File: src/rtl/fpu_pkg.sv
// -----------------------------------------------------------------------------
// fpu_pkg
// Shared definitions for the FPU sequencer/arbiter and its neighbours:
//   - FPU datapath widths (operand/result width, command width)
//   - FPU command code constants (passed through unmodified by the arbiter)
//   - fpu_arbiter state encoding
// No ports; this is a package.
// -----------------------------------------------------------------------------
package fpu_pkg;

    localparam int FPU_WIDTH = 32;
    localparam int FPU_CMD_W = 4;

    localparam logic [FPU_CMD_W-1:0] FPU_CMD_ADD     = 4'd0;
    localparam logic [FPU_CMD_W-1:0] FPU_CMD_SUB     = 4'd1;
    localparam logic [FPU_CMD_W-1:0] FPU_CMD_MUL     = 4'd2;
    localparam logic [FPU_CMD_W-1:0] FPU_CMD_DIV     = 4'd3;
    localparam logic [FPU_CMD_W-1:0] FPU_CMD_SQRT    = 4'd4;
    localparam logic [FPU_CMD_W-1:0] FPU_CMD_ABS     = 4'd5;
    localparam logic [FPU_CMD_W-1:0] FPU_CMD_NEG     = 4'd6;
    localparam logic [FPU_CMD_W-1:0] FPU_CMD_CMP     = 4'd7;
    localparam logic [FPU_CMD_W-1:0] FPU_CMD_CVT_W_S = 4'd8;
    localparam logic [FPU_CMD_W-1:0] FPU_CMD_CVT_S_W = 4'd9;

    typedef enum logic [1:0] {
        FA_IDLE = 2'd0,
        FA_EXEC = 2'd1,
        FA_RESP = 2'd2
    } fa_state_e;

endpackage

File: src/rtl/fpu_arbiter_rr_arbiter.sv
// -----------------------------------------------------------------------------
// rr_arbiter
// Purely combinational round-robin priority picker. The search starts at the
// requester just above last_grant and wraps modulo N; the first set request
// bit found wins.
// Ports:
//   req        in  N     request vector
//   last_grant in  IDXW  index of the most recently served requester
//   grant      out N     one-hot grant (all zero when req is all zero)
// -----------------------------------------------------------------------------
module rr_arbiter #(
    parameter int N    = 2,
    parameter int IDXW = (N > 1) ? $clog2(N) : 1
) (
    input  logic [N-1:0]    req,
    input  logic [IDXW-1:0] last_grant,
    output logic [N-1:0]    grant
);

    logic [IDXW-1:0] w_idx;
    logic            w_found;
    logic            w_hit;

    // Rotating priority search; w_found masks every candidate after the first hit.
    always_comb begin
        grant   = '0;
        w_idx   = '0;
        w_found = 1'b0;
        w_hit   = 1'b0;
        for (int i = 1; i <= N; i++) begin
            w_idx        = IDXW'((int'(last_grant) + i) % N);
            w_hit        = req[w_idx] & ~w_found;
            grant[w_idx] = grant[w_idx] | w_hit;
            w_found      = w_found | w_hit;
        end
    end

endmodule

File: src/rtl/fpu_arbiter.sv
// -----------------------------------------------------------------------------
// fpu_arbiter
// Shares one external combinational FPU between NUM_REQ requesters. A granted
// request's operands are latched and driven to the FPU for SETTLE cycles, the
// FPU result is then captured and returned on the owner's response channel.
// Ports:
//   clk, reset                 clock, asynchronous active-low reset
//   req_valid/req_ready        per-requester request handshake (ready one-hot)
//   req_a/req_b/req_cmd        packed per-requester operands and command
//   rsp_valid/rsp_ready        per-requester response handshake
//   rsp_result                 captured FPU result
//   fpu_a/fpu_b/fpu_cmd        registered FPU inputs
//   fpu_result                 FPU output
//   busy                       high while in EXEC or RESP
// -----------------------------------------------------------------------------
module fpu_arbiter
    import fpu_pkg::*;
#(
    parameter int NUM_REQ = 2,
    parameter int SETTLE  = 2
) (
    input  logic                         clk,
    input  logic                         reset,
    input  logic [NUM_REQ-1:0]           req_valid,
    output logic [NUM_REQ-1:0]           req_ready,
    input  logic [FPU_WIDTH*NUM_REQ-1:0] req_a,
    input  logic [FPU_WIDTH*NUM_REQ-1:0] req_b,
    input  logic [FPU_CMD_W*NUM_REQ-1:0] req_cmd,
    output logic [NUM_REQ-1:0]           rsp_valid,
    input  logic [NUM_REQ-1:0]           rsp_ready,
    output logic [FPU_WIDTH-1:0]         rsp_result,
    output logic [FPU_WIDTH-1:0]         fpu_a,
    output logic [FPU_WIDTH-1:0]         fpu_b,
    output logic [FPU_CMD_W-1:0]         fpu_cmd,
    input  logic [FPU_WIDTH-1:0]         fpu_result,
    output logic                         busy
);

    localparam int IDXW = $clog2(NUM_REQ);
    // Counter only ever holds SETTLE-1 .. 0.
    localparam int CNTW = (SETTLE > 1) ? $clog2(SETTLE) : 1;
    localparam logic [CNTW-1:0]    CNT_LOAD  = CNTW'(SETTLE - 1);
    localparam logic [IDXW-1:0]    LAST_INIT = IDXW'(NUM_REQ - 1);
    localparam logic [NUM_REQ-1:0] ONE_OH    = {{(NUM_REQ-1){1'b0}}, 1'b1};

    fa_state_e             r_state;
    fa_state_e             w_state_nxt;
    logic [IDXW-1:0]       r_last_grant;
    logic [IDXW-1:0]       r_owner;
    logic [IDXW-1:0]       w_grant_idx;
    logic [CNTW-1:0]       r_cnt;
    logic [FPU_WIDTH-1:0]  r_a;
    logic [FPU_WIDTH-1:0]  r_b;
    logic [FPU_CMD_W-1:0]  r_cmd;
    logic [FPU_WIDTH-1:0]  r_result;
    logic [NUM_REQ-1:0]    r_rsp_valid;
    logic [NUM_REQ-1:0]    w_rsp_valid_nxt;
    logic [NUM_REQ-1:0]    w_grant;
    logic [NUM_REQ-1:0]    w_owner_oh;
    logic                  r_busy;
    logic                  w_load;
    logic                  w_capture;
    logic                  w_accept;

    logic [FPU_WIDTH-1:0]  w_a_arr   [NUM_REQ];
    logic [FPU_WIDTH-1:0]  w_b_arr   [NUM_REQ];
    logic [FPU_CMD_W-1:0]  w_cmd_arr [NUM_REQ];

    for (genvar g = 0; g < NUM_REQ; g++) begin : g_unpack
        assign w_a_arr[g]   = req_a[FPU_WIDTH*g +: FPU_WIDTH];
        assign w_b_arr[g]   = req_b[FPU_WIDTH*g +: FPU_WIDTH];
        assign w_cmd_arr[g] = req_cmd[FPU_CMD_W*g +: FPU_CMD_W];
    end

    rr_arbiter #(
        .N    (NUM_REQ),
        .IDXW (IDXW)
    ) u_rr (
        .req        (req_valid),
        .last_grant (r_last_grant),
        .grant      (w_grant)
    );

    // Encode the one-hot grant as an index for operand selection and ownership.
    always_comb begin
        w_grant_idx = '0;
        for (int i = 0; i < NUM_REQ; i++) begin
            w_grant_idx = w_grant_idx | (IDXW'(i) & {IDXW{w_grant[i]}});
        end
    end

    // Ready is combinational in IDLE and forced low while reset is asserted.
    assign req_ready  = ((r_state == FA_IDLE) && reset) ? w_grant : '0;
    assign w_owner_oh = ONE_OH << r_owner;

    // Next-state logic and datapath enables.
    always_comb begin
        w_state_nxt = r_state;
        w_load      = 1'b0;
        w_capture   = 1'b0;
        w_accept    = 1'b0;
        case (r_state)
            FA_IDLE: begin
                if (|(req_valid & req_ready)) begin
                    w_state_nxt = FA_EXEC;
                    w_load      = 1'b1;
                end else begin
                    w_state_nxt = FA_IDLE;
                end
            end
            FA_EXEC: begin
                if (r_cnt == '0) begin
                    w_state_nxt = FA_RESP;
                    w_capture   = 1'b1;
                end else begin
                    w_state_nxt = FA_EXEC;
                end
            end
            FA_RESP: begin
                // Only the owner's rsp_ready can retire the response.
                if (rsp_ready[r_owner]) begin
                    w_state_nxt = FA_IDLE;
                    w_accept    = 1'b1;
                end else begin
                    w_state_nxt = FA_RESP;
                end
            end
            default: begin
                w_state_nxt = FA_IDLE;
            end
        endcase
    end

    // Next value of the registered response-valid vector.
    always_comb begin
        if (w_capture) begin
            w_rsp_valid_nxt = w_owner_oh;
        end else if (w_accept) begin
            w_rsp_valid_nxt = '0;
        end else begin
            w_rsp_valid_nxt = r_rsp_valid;
        end
    end

    // State register and status flags.
    always_ff @(posedge clk or negedge reset) begin
        if (!reset) begin
            r_state     <= FA_IDLE;
            r_rsp_valid <= '0;
            r_busy      <= 1'b0;
        end else begin
            r_state     <= w_state_nxt;
            r_rsp_valid <= w_rsp_valid_nxt;
            r_busy      <= (w_state_nxt != FA_IDLE);
        end
    end

    // Operand latch, settle counter, result capture and round-robin history.
    always_ff @(posedge clk or negedge reset) begin
        if (!reset) begin
            r_a          <= '0;
            r_b          <= '0;
            r_cmd        <= '0;
            r_owner      <= '0;
            r_cnt        <= '0;
            r_result     <= '0;
            r_last_grant <= LAST_INIT;
        end else begin
            if (w_load) begin
                r_a     <= w_a_arr[w_grant_idx];
                r_b     <= w_b_arr[w_grant_idx];
                r_cmd   <= w_cmd_arr[w_grant_idx];
                r_owner <= w_grant_idx;
                r_cnt   <= CNT_LOAD;
            end else if ((r_state == FA_EXEC) && (r_cnt != '0)) begin
                r_cnt <= r_cnt - CNTW'(1);
            end
            if (w_capture) begin
                r_result <= fpu_result;
            end
            if (w_accept) begin
                r_last_grant <= r_owner;
            end
        end
    end

    assign fpu_a      = r_a;
    assign fpu_b      = r_b;
    assign fpu_cmd    = r_cmd;
    assign rsp_result = r_result;
    assign rsp_valid  = r_rsp_valid;
    assign busy       = r_busy;

endmodule

File: config.mk
export PLATFORM = asap7
export DESIGN_NAME = fpu_arbiter
export DESIGN_NICKNAME = d
export VERILOG_FILES = /design/src/rtl/fpu_pkg.sv /design/src/rtl/fpu_arbiter_rr_arbiter.sv /design/src/rtl/fpu_arbiter.sv
export SDC_FILE = /design/constraint.sdc
export NUM_CORES = 1
export LEC_CHECK = 0
export BUFFER_PORTS_ARGS = -buffer_cell BUFx2_ASAP7_75t_R
export CAP_MARGIN = 25
export CORE_ASPECT_RATIO = 0.5
export CORE_MARGIN = 1
export CORE_UTILIZATION = 49
export CORNER = TC
export DETAILED_ROUTE_END_ITERATION = 12
export PLACE_DENSITY = 0.89
export SYNTH_ARGS = -nofsm -noshare
export SYNTH_HDL_FRONTEND = slang
export SYNTH_SLANG_ARGS = --single-unit
File: constraint.sdc
# times in ps, capacitances in fF
create_clock -name clk -period 295 [get_ports clk]
set_input_delay 14.75 -clock clk [delete_from_list [all_inputs] [get_ports clk]]
set_output_delay 14.75 -clock clk [all_outputs]
set_load 1 [all_outputs]
; Word level (Yosys, flattened, before mapping)
; Cells that the tools add are included.
; Widths: inputs -> output; s select.
[totals]
register_bits = 108
in_bits = 174
output_inout_bits = 105
[op_classes]
addsub = 3
magnitude_cmp = 6
n_eq_ne = 2
n_shift = 1
muxes = 38
bitwise = 7
reduce_logical = 9
[ops]
columns = cell, count
row1 = $mux 32, 6
row2 = $mux 1, 20
row3 = $mux 4, 3
row4 = $mux 2, 5
row5 = $lt 1x2->1 const B, 3
row6 = $pmux 2 s3, 1
row7 = $reduce_bool 2->1, 3
row8 = $and 2x2->2, 2
row9 = $logic_and 1x1->1, 4
row10 = $add 1x1->1 const B, 2
row11 = $bwmux 2, 1
row12 = $demux 1 s1, 2
row13 = $eq 2x1->1 const B, 1
row14 = $eq 2x2->1 const B, 1
row15 = $ge 1x1->1 const B, 2
row16 = $ge 2x2->1 const B, 1
row17 = $logic_not 2->1, 1
row18 = $not 1->2, 1
row19 = $or 1x1->1, 2
row20 = $reduce_or 2->1, 1
row21 = $shl 1x1->2 const A, 1
row22 = $and 1x1->1, 1
row23 = $not 1->1, 1
row24 = $sub 1x1->1 const B, 1

; Longest topological paths before layout
; Gate-level depths: netlist (run 1).
[logic_depth]
depth_word = 16
depth_mapped = 7

; By module
; Synthesis (run 1) repeated with hierarchy kept, for this count alone.
[unflattened]
cells_unflattened = 615
hier_area_um2 = 80.496
[by_module_without_submodules]
columns = mod, instances, cells_per_inst, area_each_um2
row1 = fpu_arbiter, 1, 612, 80.219
row2 = rr_arbiter, 1, 3, 0.277

; Worst setup path before layout (run 1)
; OpenSTA, ideal clock, no wires.
[synth_timing]
path_type = register to register
start = reg r_state[1]
end = reg r_b[0], in the netlist fpu_b[0]
arrival_ps = 208.9
setup_slack_ps = 67.3
stages_incl_launch_ff = 7
path_buffers = 2
period_less_slack_ps = 227.7
cell_sequence = DFFASRHQNx1 AND3x4 OAI21x1 BUFx6f BUFx12f AO221x1 OA21x2
[synth_between]
elab_chain_cells = 7
[synth_rtl]
columns = item, line
row1 = start: declaration, fpu_arbiter.sv:46  ; fa_state_e r_state;
row2 = start signal: assignment, fpu_arbiter.sv:152  ; r_state <= w_state_nxt;
row3 = $logic_not 2->1 (*), "fpu_arbiter.sv:93, fpu_arbiter.sv:102"
row4 = $logic_and 1x1->1, fpu_arbiter.sv:93  ; assign req_ready = ((r_state == FA_IDLE) && reset) ? w_grant : '0;
row5 = $mux 2, fpu_arbiter.sv:93
row6 = $and 2x2->2, fpu_arbiter.sv:104  ; if (|(req_valid & req_ready)) begin
row7 = $reduce_or 2->1, fpu_arbiter.sv:104
row8 = $mux 1, fpu_arbiter.sv:104
row9 = $mux 1 (*), fpu_arbiter.sv:102  ; case (r_state)
row10 = end signal: assignment, fpu_arbiter.sv:171  ; r_b <= w_b_arr[w_grant_idx];
row11 = end: declaration, fpu_arbiter.sv:53  ; logic [FPU_WIDTH-1:0] r_b;
; Mark *: on every way between the ends. The rest lies on a longest branch, timed or not.
; A chain may end at the register's enable or synchronous reset.

; Worst setup path after layout (run 1)
[layout_timing]
start = reg r_last_grant
end = out req_ready[1]
[layout_between]
elab_chain_cells = 11
word_cells_on_any_way = 25
classes_between = add/sub (2) / order compare (4) / mux (12) / bitwise (5) / reduce/logical (2)
[layout_rtl]
columns = item, line
row1 = start: declaration, fpu_arbiter.sv:48  ; logic [IDXW-1:0] r_last_grant;
row2 = start signal: assignment, fpu_arbiter.sv:182  ; r_last_grant <= r_owner;
row3 = $add 1x1->1, fpu_arbiter_rr_arbiter.sv:31  ; w_idx = IDXW'((int'(last_grant) + i) % N);
row4 = $lt 1x2->1 (not written as such) / $ge 1x1->1 (equally long branches), fpu_arbiter_rr_arbiter.sv:33  ; grant[w_idx] = grant[w_idx] | w_hit;
row5 = $logic_and 1x1->1 (not written as such), fpu_arbiter_rr_arbiter.sv:33
row6 = $mux 1 (not written as such), fpu_arbiter_rr_arbiter.sv:33
row7 = $demux 1 s1, fpu_arbiter_rr_arbiter.sv:33
row8 = $and 2x2->2 (no source line), --
row9 = $mux 1 (not written as such) (2 in series), fpu_arbiter_rr_arbiter.sv:33
row10 = $or 1x1->1, fpu_arbiter_rr_arbiter.sv:33
row11 = $bwmux 2 (*), fpu_arbiter_rr_arbiter.sv:33
row12 = $mux 2 (*), fpu_arbiter.sv:93
row13 = end: declaration, fpu_arbiter.sv:25  ; output logic [NUM_REQ-1:0] req_ready,
; Mark *: on every way between the ends. The rest lies on a longest branch, timed or not. The select of a mux whose other input is x is not followed.

==> impl_metrics.yaml, run 1 <==
sta:
  slew_headroom_pct: 34.6
  fin_worst_skew_ps: 4.75
  tightest_slew_ps: 209
  setup_viol: 0
  period_needed_ps: 288
  grt_setup_unrepaired: "false"
  fin_crit_sh_pct: 97.6
  final_hold_viol_count: 0
  finalMaxSlewViolations: 0
  max_freq_mhz: 3470
  tns_ps: 0
status:
  outcome: "completed"
global_routing:
  grt.overflow.total: 0
  track_usage_pct: 13.0
  grt_max_degree: 109
  grt_pass1_wl_mm: 3.76
  grt_pass1_vias: 7781
layout:
  insertedDiodeCount: 0
  syn_to_final_growth_pct: 54.4
  finalNetCount: 1339
  layout-drive-gt1-share_pct: 63.1
  design_area_um2: 125
placed_design:
  post_dp_cell_area_um2: 106
  dp_hpwl_mm: 1.51
  routabilityCongestion: 0.577
  io_buffers: 278
critical_path:
  crit_type: "reg2out"
  cp-start-kind: "flip-flop"
  cp_max_fo: 41
  end_kind: "output pin"
  critPathArrivalTime_ps: 273
  critPathRequiredTime_ps: 280
floorplanning:
  die_y_um: 11.1
  rows: 33
  fp.dieArea_um2: 224
  num_io_pins: 279
  core_area_um2: 162
  start_util_pct: 50.2
  fp.dieW_um: 20.2
power_and_ir_drop:
  p_int_mw: 1.42
  p_sw_share_pct: 34.6
  pwr-share-clk_pct: 10.3
  pwr-share-seq_pct: 37.9
  p_leak_nw: 93.3
  power_mw: 2.17
  p_sw_mw: 0.751
  ir_drop_mv: 6.33
  power_density_nw_per_um2: 17400
  p_comb_share_pct: 51.8
clock_tree:
  cts_root_buf: "BUFx4"
  cts_buffers: 9
  postCtsSetupBuffers: 0
  cts_tree: "built"
  htreeDepth: 3
  clk_latency_ps: 67
  clk_pin_slew_ps: 32
  clk_path_buf_depth: 2
  cts.sinks: 108
yosys:
  postSynthCellCount: 558
  synth.avg_cell_area_um2: 0.145
  netlist_area_um2: 81.1
  ys_types: 25
  ys_ff_latch: 108
  yosys_warnings: 1
  yosysSeqAreaShare_pct: 50.5
drt:
  vias: 8128
  vias_per_cell: 6.58
  wirelength_mm: 2.52
  drt_pass1_iterations: 4
  postRouteAntennaNets: 0
  drc_errors: 0
  drt-initial-drc-count: 288
  drt-wirelength-per-cell_um: 2.04
run:
  maxCapViolations: 0
worst_hold_path:
  hold_path_class: "in2reg"
-- final cells by class --
type,instances,area [um^2]
multi-input cells,295,31.4
well taps,66,1.92
flip-flops and latches,108,40.9
inverters,109,4.80
clock buffers,10,0.991
clock inverters,6,0.977
tie cells,108,4.72
fillers,697,36.4
repair buffers,534,39.4
-- power by group through the flow --
| stage | Sequential, mW | Clock, mW | Combinational, mW |
|---|---|---|---|
| 2_1_floorplan | 0.826 | 0 | 0.688 |
| 3_3_place_gp | 0.833 | 0 | 0.999 |
| 3_5_place_dp | 0.837 | 0 | 1.01 |
| 4_1_cts | 0.821 | 0.225 | 1.09 |
| 5_1_grt | 0.835 | 0.235 | 1.17 |
| 6_report | 0.824 | 0.223 | 1.13 |
-- per-layer routing --
layer  part of all wire, %  up-vias  GRT usage, %  wire length (um)
M2                      26     4147          23.5               654
M4                      13      229          4.08               315
M3                      53      797          29.3              1330
M7                       0        -             0                 0
M1                       -     2955             -                 -
M5                     8.8        0          6.45               221
M6                       0        0             0                 0
-- logic make-up after synthesis --
logic type / count (synthesis) / share of synthesized area [%]
AOI/OAI and AO/OA: 182 / 26.3
buffers and inverters: 154 / 10.7
and+or+nand+nor: 113 / 12.4
DFF: 108 / 50.5
other: 1 / 0.0539
-- registers in the layout (all words and copies together) (netlist names), 2 cells and up --
signal / count
r_state: 2
fpu_cmd: 4
rsp_valid: 2
fpu_a: 32
fpu_b: 32
rsp_result: 32
-- path summary, 6_finish.rpt --
path	from	end	slack, ps	depth (start not counted)
min in group asynchronous	reset	rsp_result[1]	14	4
setup reg to reg	r_last_grant	fpu_b[29]	17	6
setup / recovery	r_last_grant	req_ready[1]	7	5
hold / removal	req_a[60]	fpu_a[28]	0.7	4
max in group asynchronous	reset	r_last_grant	207	4
hold reg to reg	r_cnt	r_cnt	63	1
-- cell usage after synthesis --
master | instances | area [um^2]
AND3x4 | 1 | 0.204
INVx2 | 2 | 0.117
OAI21x1 | 3 | 0.350
NOR3x1 | 1 | 0.160
BUFx6f | 5 | 0.729
OA211x2 | 1 | 0.117
INVx1 | 107 | 4.68
NOR2x1 | 1 | 0.0875
AND2x2 | 102 | 8.92
TIEHIx1 | 1 | 0.0437
OR3x1 | 2 | 0.175
AO221x2 | 8 | 1.28
BUFx12f | 1 | 0.262
OA21x2 | 70 | 7.14
AND3x1 | 2 | 0.175
DFFASRHQNx1 | 108 | 40.9
AOI211x1 | 2 | 0.350
BUFx2 | 35 | 2.55
BUFx3 | 4 | 0.350
AO21x1 | 36 | 3.15
NAND2x1 | 1 | 0.0875
AOI21x1 | 1 | 0.117
OR2x2 | 3 | 0.262
AO221x1 | 60 | 8.75
AO21x2 | 1 | 0.102
-- through the flow --
step | utilization (%) | hold WS, ps | setup WS, ps | cells
final | 77.5 | 0.733 | 7.00 | 1236
after global routing | 77.5 | -1.02 | 1.24 | 1236
after CTS | 75.6 | -16.6 | 1.21 | 1195
after detailed placement | 65.3 | 44.0 | 48.7 | 978
after global placement | 65.3 | 43.2 | 51.7 | 978
after floorplan | - | -11.9 | 67.3 | 665
-- cells in the final DEF (no fill, tap or decap), drive strengths merged --
master	instances
INV	113
CKINVDC	2
BUF	544
OA21	70
DFFASRHQN	108
TIEHI	108
NAND2	1
AND3	3
OR3	2
AO21	37
AND2	102
AO221	68
AOI21	1
AOI211	2
NOR2	1
OA211	1
NOR3	1
OR2	3
OAI21	3
-- timing repair --
item                                   in CTS  in global routing
hold buffers                              201                 41
endpoints found under the hold margin     208                 76
pin swaps                                   0                  0
setup endpoints to repair                   1                  1
gates resized for setup                     2                  2
-- worst max-delay path, stage by stage, from the launching register on --
cell and delay, ps:
DFFASRHQNx1 70, INVx2 19, NAND2x1 22, BUFx6f 33, AND3x1 34, BUFx2 23
Power figures use the tool's default switching activity.
==> run 2, diff against run 1 <==
==> constraint.sdc (replaced) <==
# times in ps, capacitances in fF
create_clock -name clk -period 295 [get_ports clk]
set_input_delay 59 -clock clk [delete_from_list [all_inputs] [get_ports clk]]
set_output_delay 59 -clock clk [all_outputs]
set_load 1 [all_outputs]
==> impl_metrics.yaml, run 2 (same netlist as run 1, synthesis figures left out) <==
status:
  outcome: "completed"
power_and_ir_drop:
  p_sw_mw: 0.706
  power_mw: 2.07
  pwr-share-clk_pct: 11.1
  pwr-share-seq_pct: 39.6
  p_sw_share_pct: 34.2
  ir_drop_mv: 5.65
  p_leak_nw: 74.7
  p_comb_share_pct: 49.3
  power_density_nw_per_um2: 19200
  p_int_mw: 1.36
worst_hold_path:
  hold_start: "rsp_ready[1]"
  holdPathStages: 3
  min_to: "r_last_grant"
  hold_path_class: "in2reg"
drt:
  vias: 6702
  drc_errors: 0
  postRouteAntennaNets: 0
  wirelength_mm: 1.97
  drt-wirelength-per-cell_um: 1.98
  drt_pass1_iterations: 5
  drt-initial-drc-count: 262
  vias_per_cell: 6.73
clock_tree:
  clk_latency_ps: 67
  cts_buffers: 9
  cts_root_buf: "BUFx4"
  clk_pin_slew_ps: 33
  ctsHoldBuffers: 0
  htreeDepth: 3
  cts_tree: "built"
  cts.sinks: 108
  clk_path_buf_depth: 2
sta:
  tns_ps: 0
  setup_slack_ps: 4.78
  fin_worst_skew_ps: 5.10
  holdWs_ps: 10.2
  slew_headroom_pct: 33.3
  finalMaxSlewViolations: 0
  final_hold_viol_count: 0
  grt_setup_unrepaired: "true"
  max_freq_mhz: 3450
  fin_crit_sh_pct: 98.4
  setup_viol: 0
  tightest_slew_ps: 213
  period_needed_ps: 290
placed_design:
  routabilityCongestion: 0.585
  placedCellCount: 978
  post_dp_cell_area_um2: 106
  dp_hpwl_mm: 1.52
  io_buffers: 278
  pre_cts_ws_ps: 41.7
global_routing:
  grt_pass1_vias: 6564
  grt_pass1_wl_mm: 3.10
  track_usage_pct: 10.6
  grt_max_degree: 109
  grt.overflow.total: 0
floorplanning:
  core_area_um2: 162
  start_util_pct: 50.2
  fp.dieArea_um2: 224
  fp.dieW_um: 20.2
  die_y_um: 11.1
  rows: 33
  num_io_pins: 279
critical_path:
  rrSetupSlack_ps: 42
  r2r_start: "r_state[0]"
  cp-start-kind: "flip-flop"
  cp_max_fo: 4
  critPathArrivalTime_ps: 231
  r2r_cells: 6
  startpoint: "r_state[0]"
  crit_type: "reg2out"
  critPathRequiredTime_ps: 236
  end_kind: "output pin"
  max_stage_delay_ps: 68
  r2r-end: "rsp_result[10]"
  cp_cell_sequence: "AND3x4 -> OA211x2 -> BUFx3"
  cp_slowest_cell: "DFFASRHQNx1"
layout:
  fin_util_pct: 66.5
  syn_to_final_growth_pct: 32.5
  design_area_um2: 107
  final_common_cell: "BUFx2"
  instances_no_fill: 996
  layout-drive-gt1-share_pct: 53.5
  final_cell_mix: "BUFx2, DFFASRHQNx1, TIEHIx1"
  insertedDiodeCount: 0
  finalNetCount: 1099
run:
  maxCapViolations: 0
run 2: cell count changes in the layout (fill, tap and decap cells not counted), sizes merged:
cell / delta
INV: +2
BUF: -240
CKINVDC: -2
run 2: metal layers:
layer / wire length (um) / track usage [%] / vias up / share of wire [%]
M6: 0 / 0 / 0 / 0
M3: 938 / 21.7 / 553 / 48
M1: - / - / 2475 / -
M7: 0 / 0 / - / 0
M5: 213 / 6.09 / 0 / 11
M2: 605 / 20.9 / 3470 / 31
M4: 218 / 3.74 / 204 / 11
run 2: worst max-delay path by stage:
stage,end,slack (ps),cells after the start
after floorplan,fpu_b[0],67,6
after global placement,fpu_b[19],45,5
after detailed placement,fpu_b[19],42,5
after CTS,req_ready[0],1,3
after global routing,req_ready[0],-3,3
final,req_ready[0],5,3
run 2: layout make-up:
| class | instances | area (um^2) |
|---|---|---|
| sequential | 108 | 40.9 |
| multi-input combinational | 295 | 31.4 |
| clock buffer | 10 | 0.991 |
| tie | 108 | 4.72 |
| fill | 884 | 54.2 |
| inverter | 109 | 4.80 |
| tap | 66 | 1.92 |
| timing repair buffer | 294 | 22.0 |
| clock inverter | 6 | 0.685 |
run 2: power by group through the flow:
stage	logic (mW)	clock network [mW]	registers (mW)
2_1_floorplan	0.688	0	0.826
3_3_place_gp	1.00	0	0.832
3_5_place_dp	1.01	0	0.838
4_1_cts	1.02	0.232	0.820
5_1_grt	1.07	0.245	0.829
6_report	1.02	0.230	0.819
run 2: repair_timing:
action,4_1_cts,5_1_grt
setup buffers,2,0
resized for setup,0,1
setup endpoints to repair,2,1
run 2: critical path, delay by kind of cell, from the launching register on:
kind,cells,cell delay [ps]
compound gates,1,39
flops,1,68
simple gates,1,35
buf+inv,1,21
==> run 3, diff against run 2 <==
Settings changed: CELL_PAD_IN_SITES_DETAIL_PLACEMENT from default to 0, CELL_PAD_IN_SITES_GLOBAL_PLACEMENT from default to 2, CORE_UTILIZATION 49 to 30, PLACE_DENSITY 0.89 to 0.88.
==> impl_metrics.yaml, run 3 (same netlist as run 1, synthesis figures left out) <==
worst_hold_path:
  hold_start: "rsp_ready[1]"
  hold_path_class: "in2reg"
  holdPathStages: 3
critical_path:
  cp-start-kind: "flip-flop"
  r2r_cells: 6
  crit_type: "reg2out"
  cp_max_fo: 4
  critPathRequiredTime_ps: 236
  r2r_start: "r_state[0]"
  end_kind: "output pin"
  critPathArrivalTime_ps: 223
  startpoint: "r_state[0]"
floorplanning:
  fp.dieArea_um2: 344
  start_util_pct: 30.8
  core_area_um2: 263
  rows: 42
  num_io_pins: 279
  die_y_um: 13.6
  fp.dieW_um: 25.3
clock_tree:
  clk_path_buf_depth: 2
  cts_buffers: 9
  post_cts_resized: 0
  cts_tree: "built"
  clk_pin_slew_ps: 20
  cts.sinks: 108
  ctsHoldBuffers: 0
  cts_root_buf: "BUFx8"
  clk_latency_ps: 57
  postCtsSetupBuffers: 2
  htreeDepth: 3
sta:
  tns_ps: 0
  period_needed_ps: 282
  max_freq_mhz: 3550
  setup_slack_ps: 13.0
  fin_crit_sh_pct: 95.6
  grt_setup_unrepaired: "false"
  tightest_slew_ps: 192
  slew_headroom_pct: 39.9
  finalMaxSlewViolations: 0
  holdWs_ps: 24.7
  setup_viol: 0
  fin_worst_skew_ps: 3.24
  final_hold_viol_count: 0
drt:
  postRouteAntennaNets: 0
  drc_errors: 0
  vias_per_cell: 6.53
  vias: 6613
  wirelength_mm: 2.17
  wl_m2_um: 726
  drt-initial-drc-count: 206
  drt_pass1_iterations: 4
  dr_wl_m4_um: 175
  wl_m3_mm: 1.02
  drt-wirelength-per-cell_um: 2.14
placed_design:
  pre_cts_ws_ps: 33.7
  dp_hpwl_mm: 1.61
  routabilityCongestion: 0.541
  io_buffers: 278
global_routing:
  track_usage_pct: 7.69
  grt_max_degree: 109
  grt_pass1_vias: 6531
  grt_pass1_wl_mm: 3.30
  grt.overflow.total: 0
layout:
  insertedDiodeCount: 0
  fin_util_pct: 41.3
  final_common_cell: "BUFx2"
  finalNetCount: 1098
  layout-drive-gt1-share_pct: 53.4
  final_cell_mix: "BUFx2, DFFASRHQNx1, TIEHIx1"
  syn_to_final_growth_pct: 33.9
  fillers: 1432
power_and_ir_drop:
  p_leak_nw: 75.8
  ir_drop_mv: 5.53
  power_density_nw_per_um2: 19500
  power_mw: 2.12
status:
  outcome: "completed"
run:
  maxCapViolations: 0
run 3: cell types whose count changed in the layout (fill, tap and decap cells not counted), sizes merged:
| cell | previous run | this run |
|---|---|---|
| BUF | 304 | 305 |
| INV | 115 | 112 |
run 3: layout make-up:
type | count | area (um^2) | share of cell area [%]
inverter | 109 | 4.80 | 4.42
sequential | 108 | 40.9 | 37.7
clock buffer | 12 | 2.03 | 1.87
tap | 84 | 2.45 | 2.26
tie | 108 | 4.72 | 4.35
timing repair buffer | 293 | 22.0 | 20.3
clock inverter | 3 | 0.248 | 0.228
multi-input combinational | 295 | 31.4 | 28.9
run 3: through the flow:
step	std cells	area, um^2
after floorplan	665	85.8
after global placement	995	106
after detailed placement	995	106
after CTS	1012	109
after global routing	1012	109
final	1012	109
run 3: worst paths after layout:
check	to	slack, ps
hold / removal	r_last_grant	25
max in group asynchronous	r_last_grant	172
setup / recovery	req_ready[0]	13
setup reg to reg	rsp_result[6]	38
hold reg to reg	r_cnt	61
min in group asynchronous	fpu_b[0]	40
run 3: report_power, final:
group / internal (mW) / switching, mW
Sequential: 0.752 / 0.0674
Combinational: 0.540 / 0.480
Clock: 0.138 / 0.147
Total: 1.43 / 0.694
run 3: routing by layer:
metal  up-vias  part of all wire, %  GRT usage [%]
M7           -                    0              0
M5           0                   11           4.75
M1        2472                    -              -
M4         233                  8.1           2.96
M3         443                   47           15.6
M6           0                    0              0
M2        3465                   34           14.7
run 3: critical path: stages, from the launching register on:
cell	delay, ps
DFFASRHQNx1	67
AND3x4	36
OA211x2	39
BUFx2	23
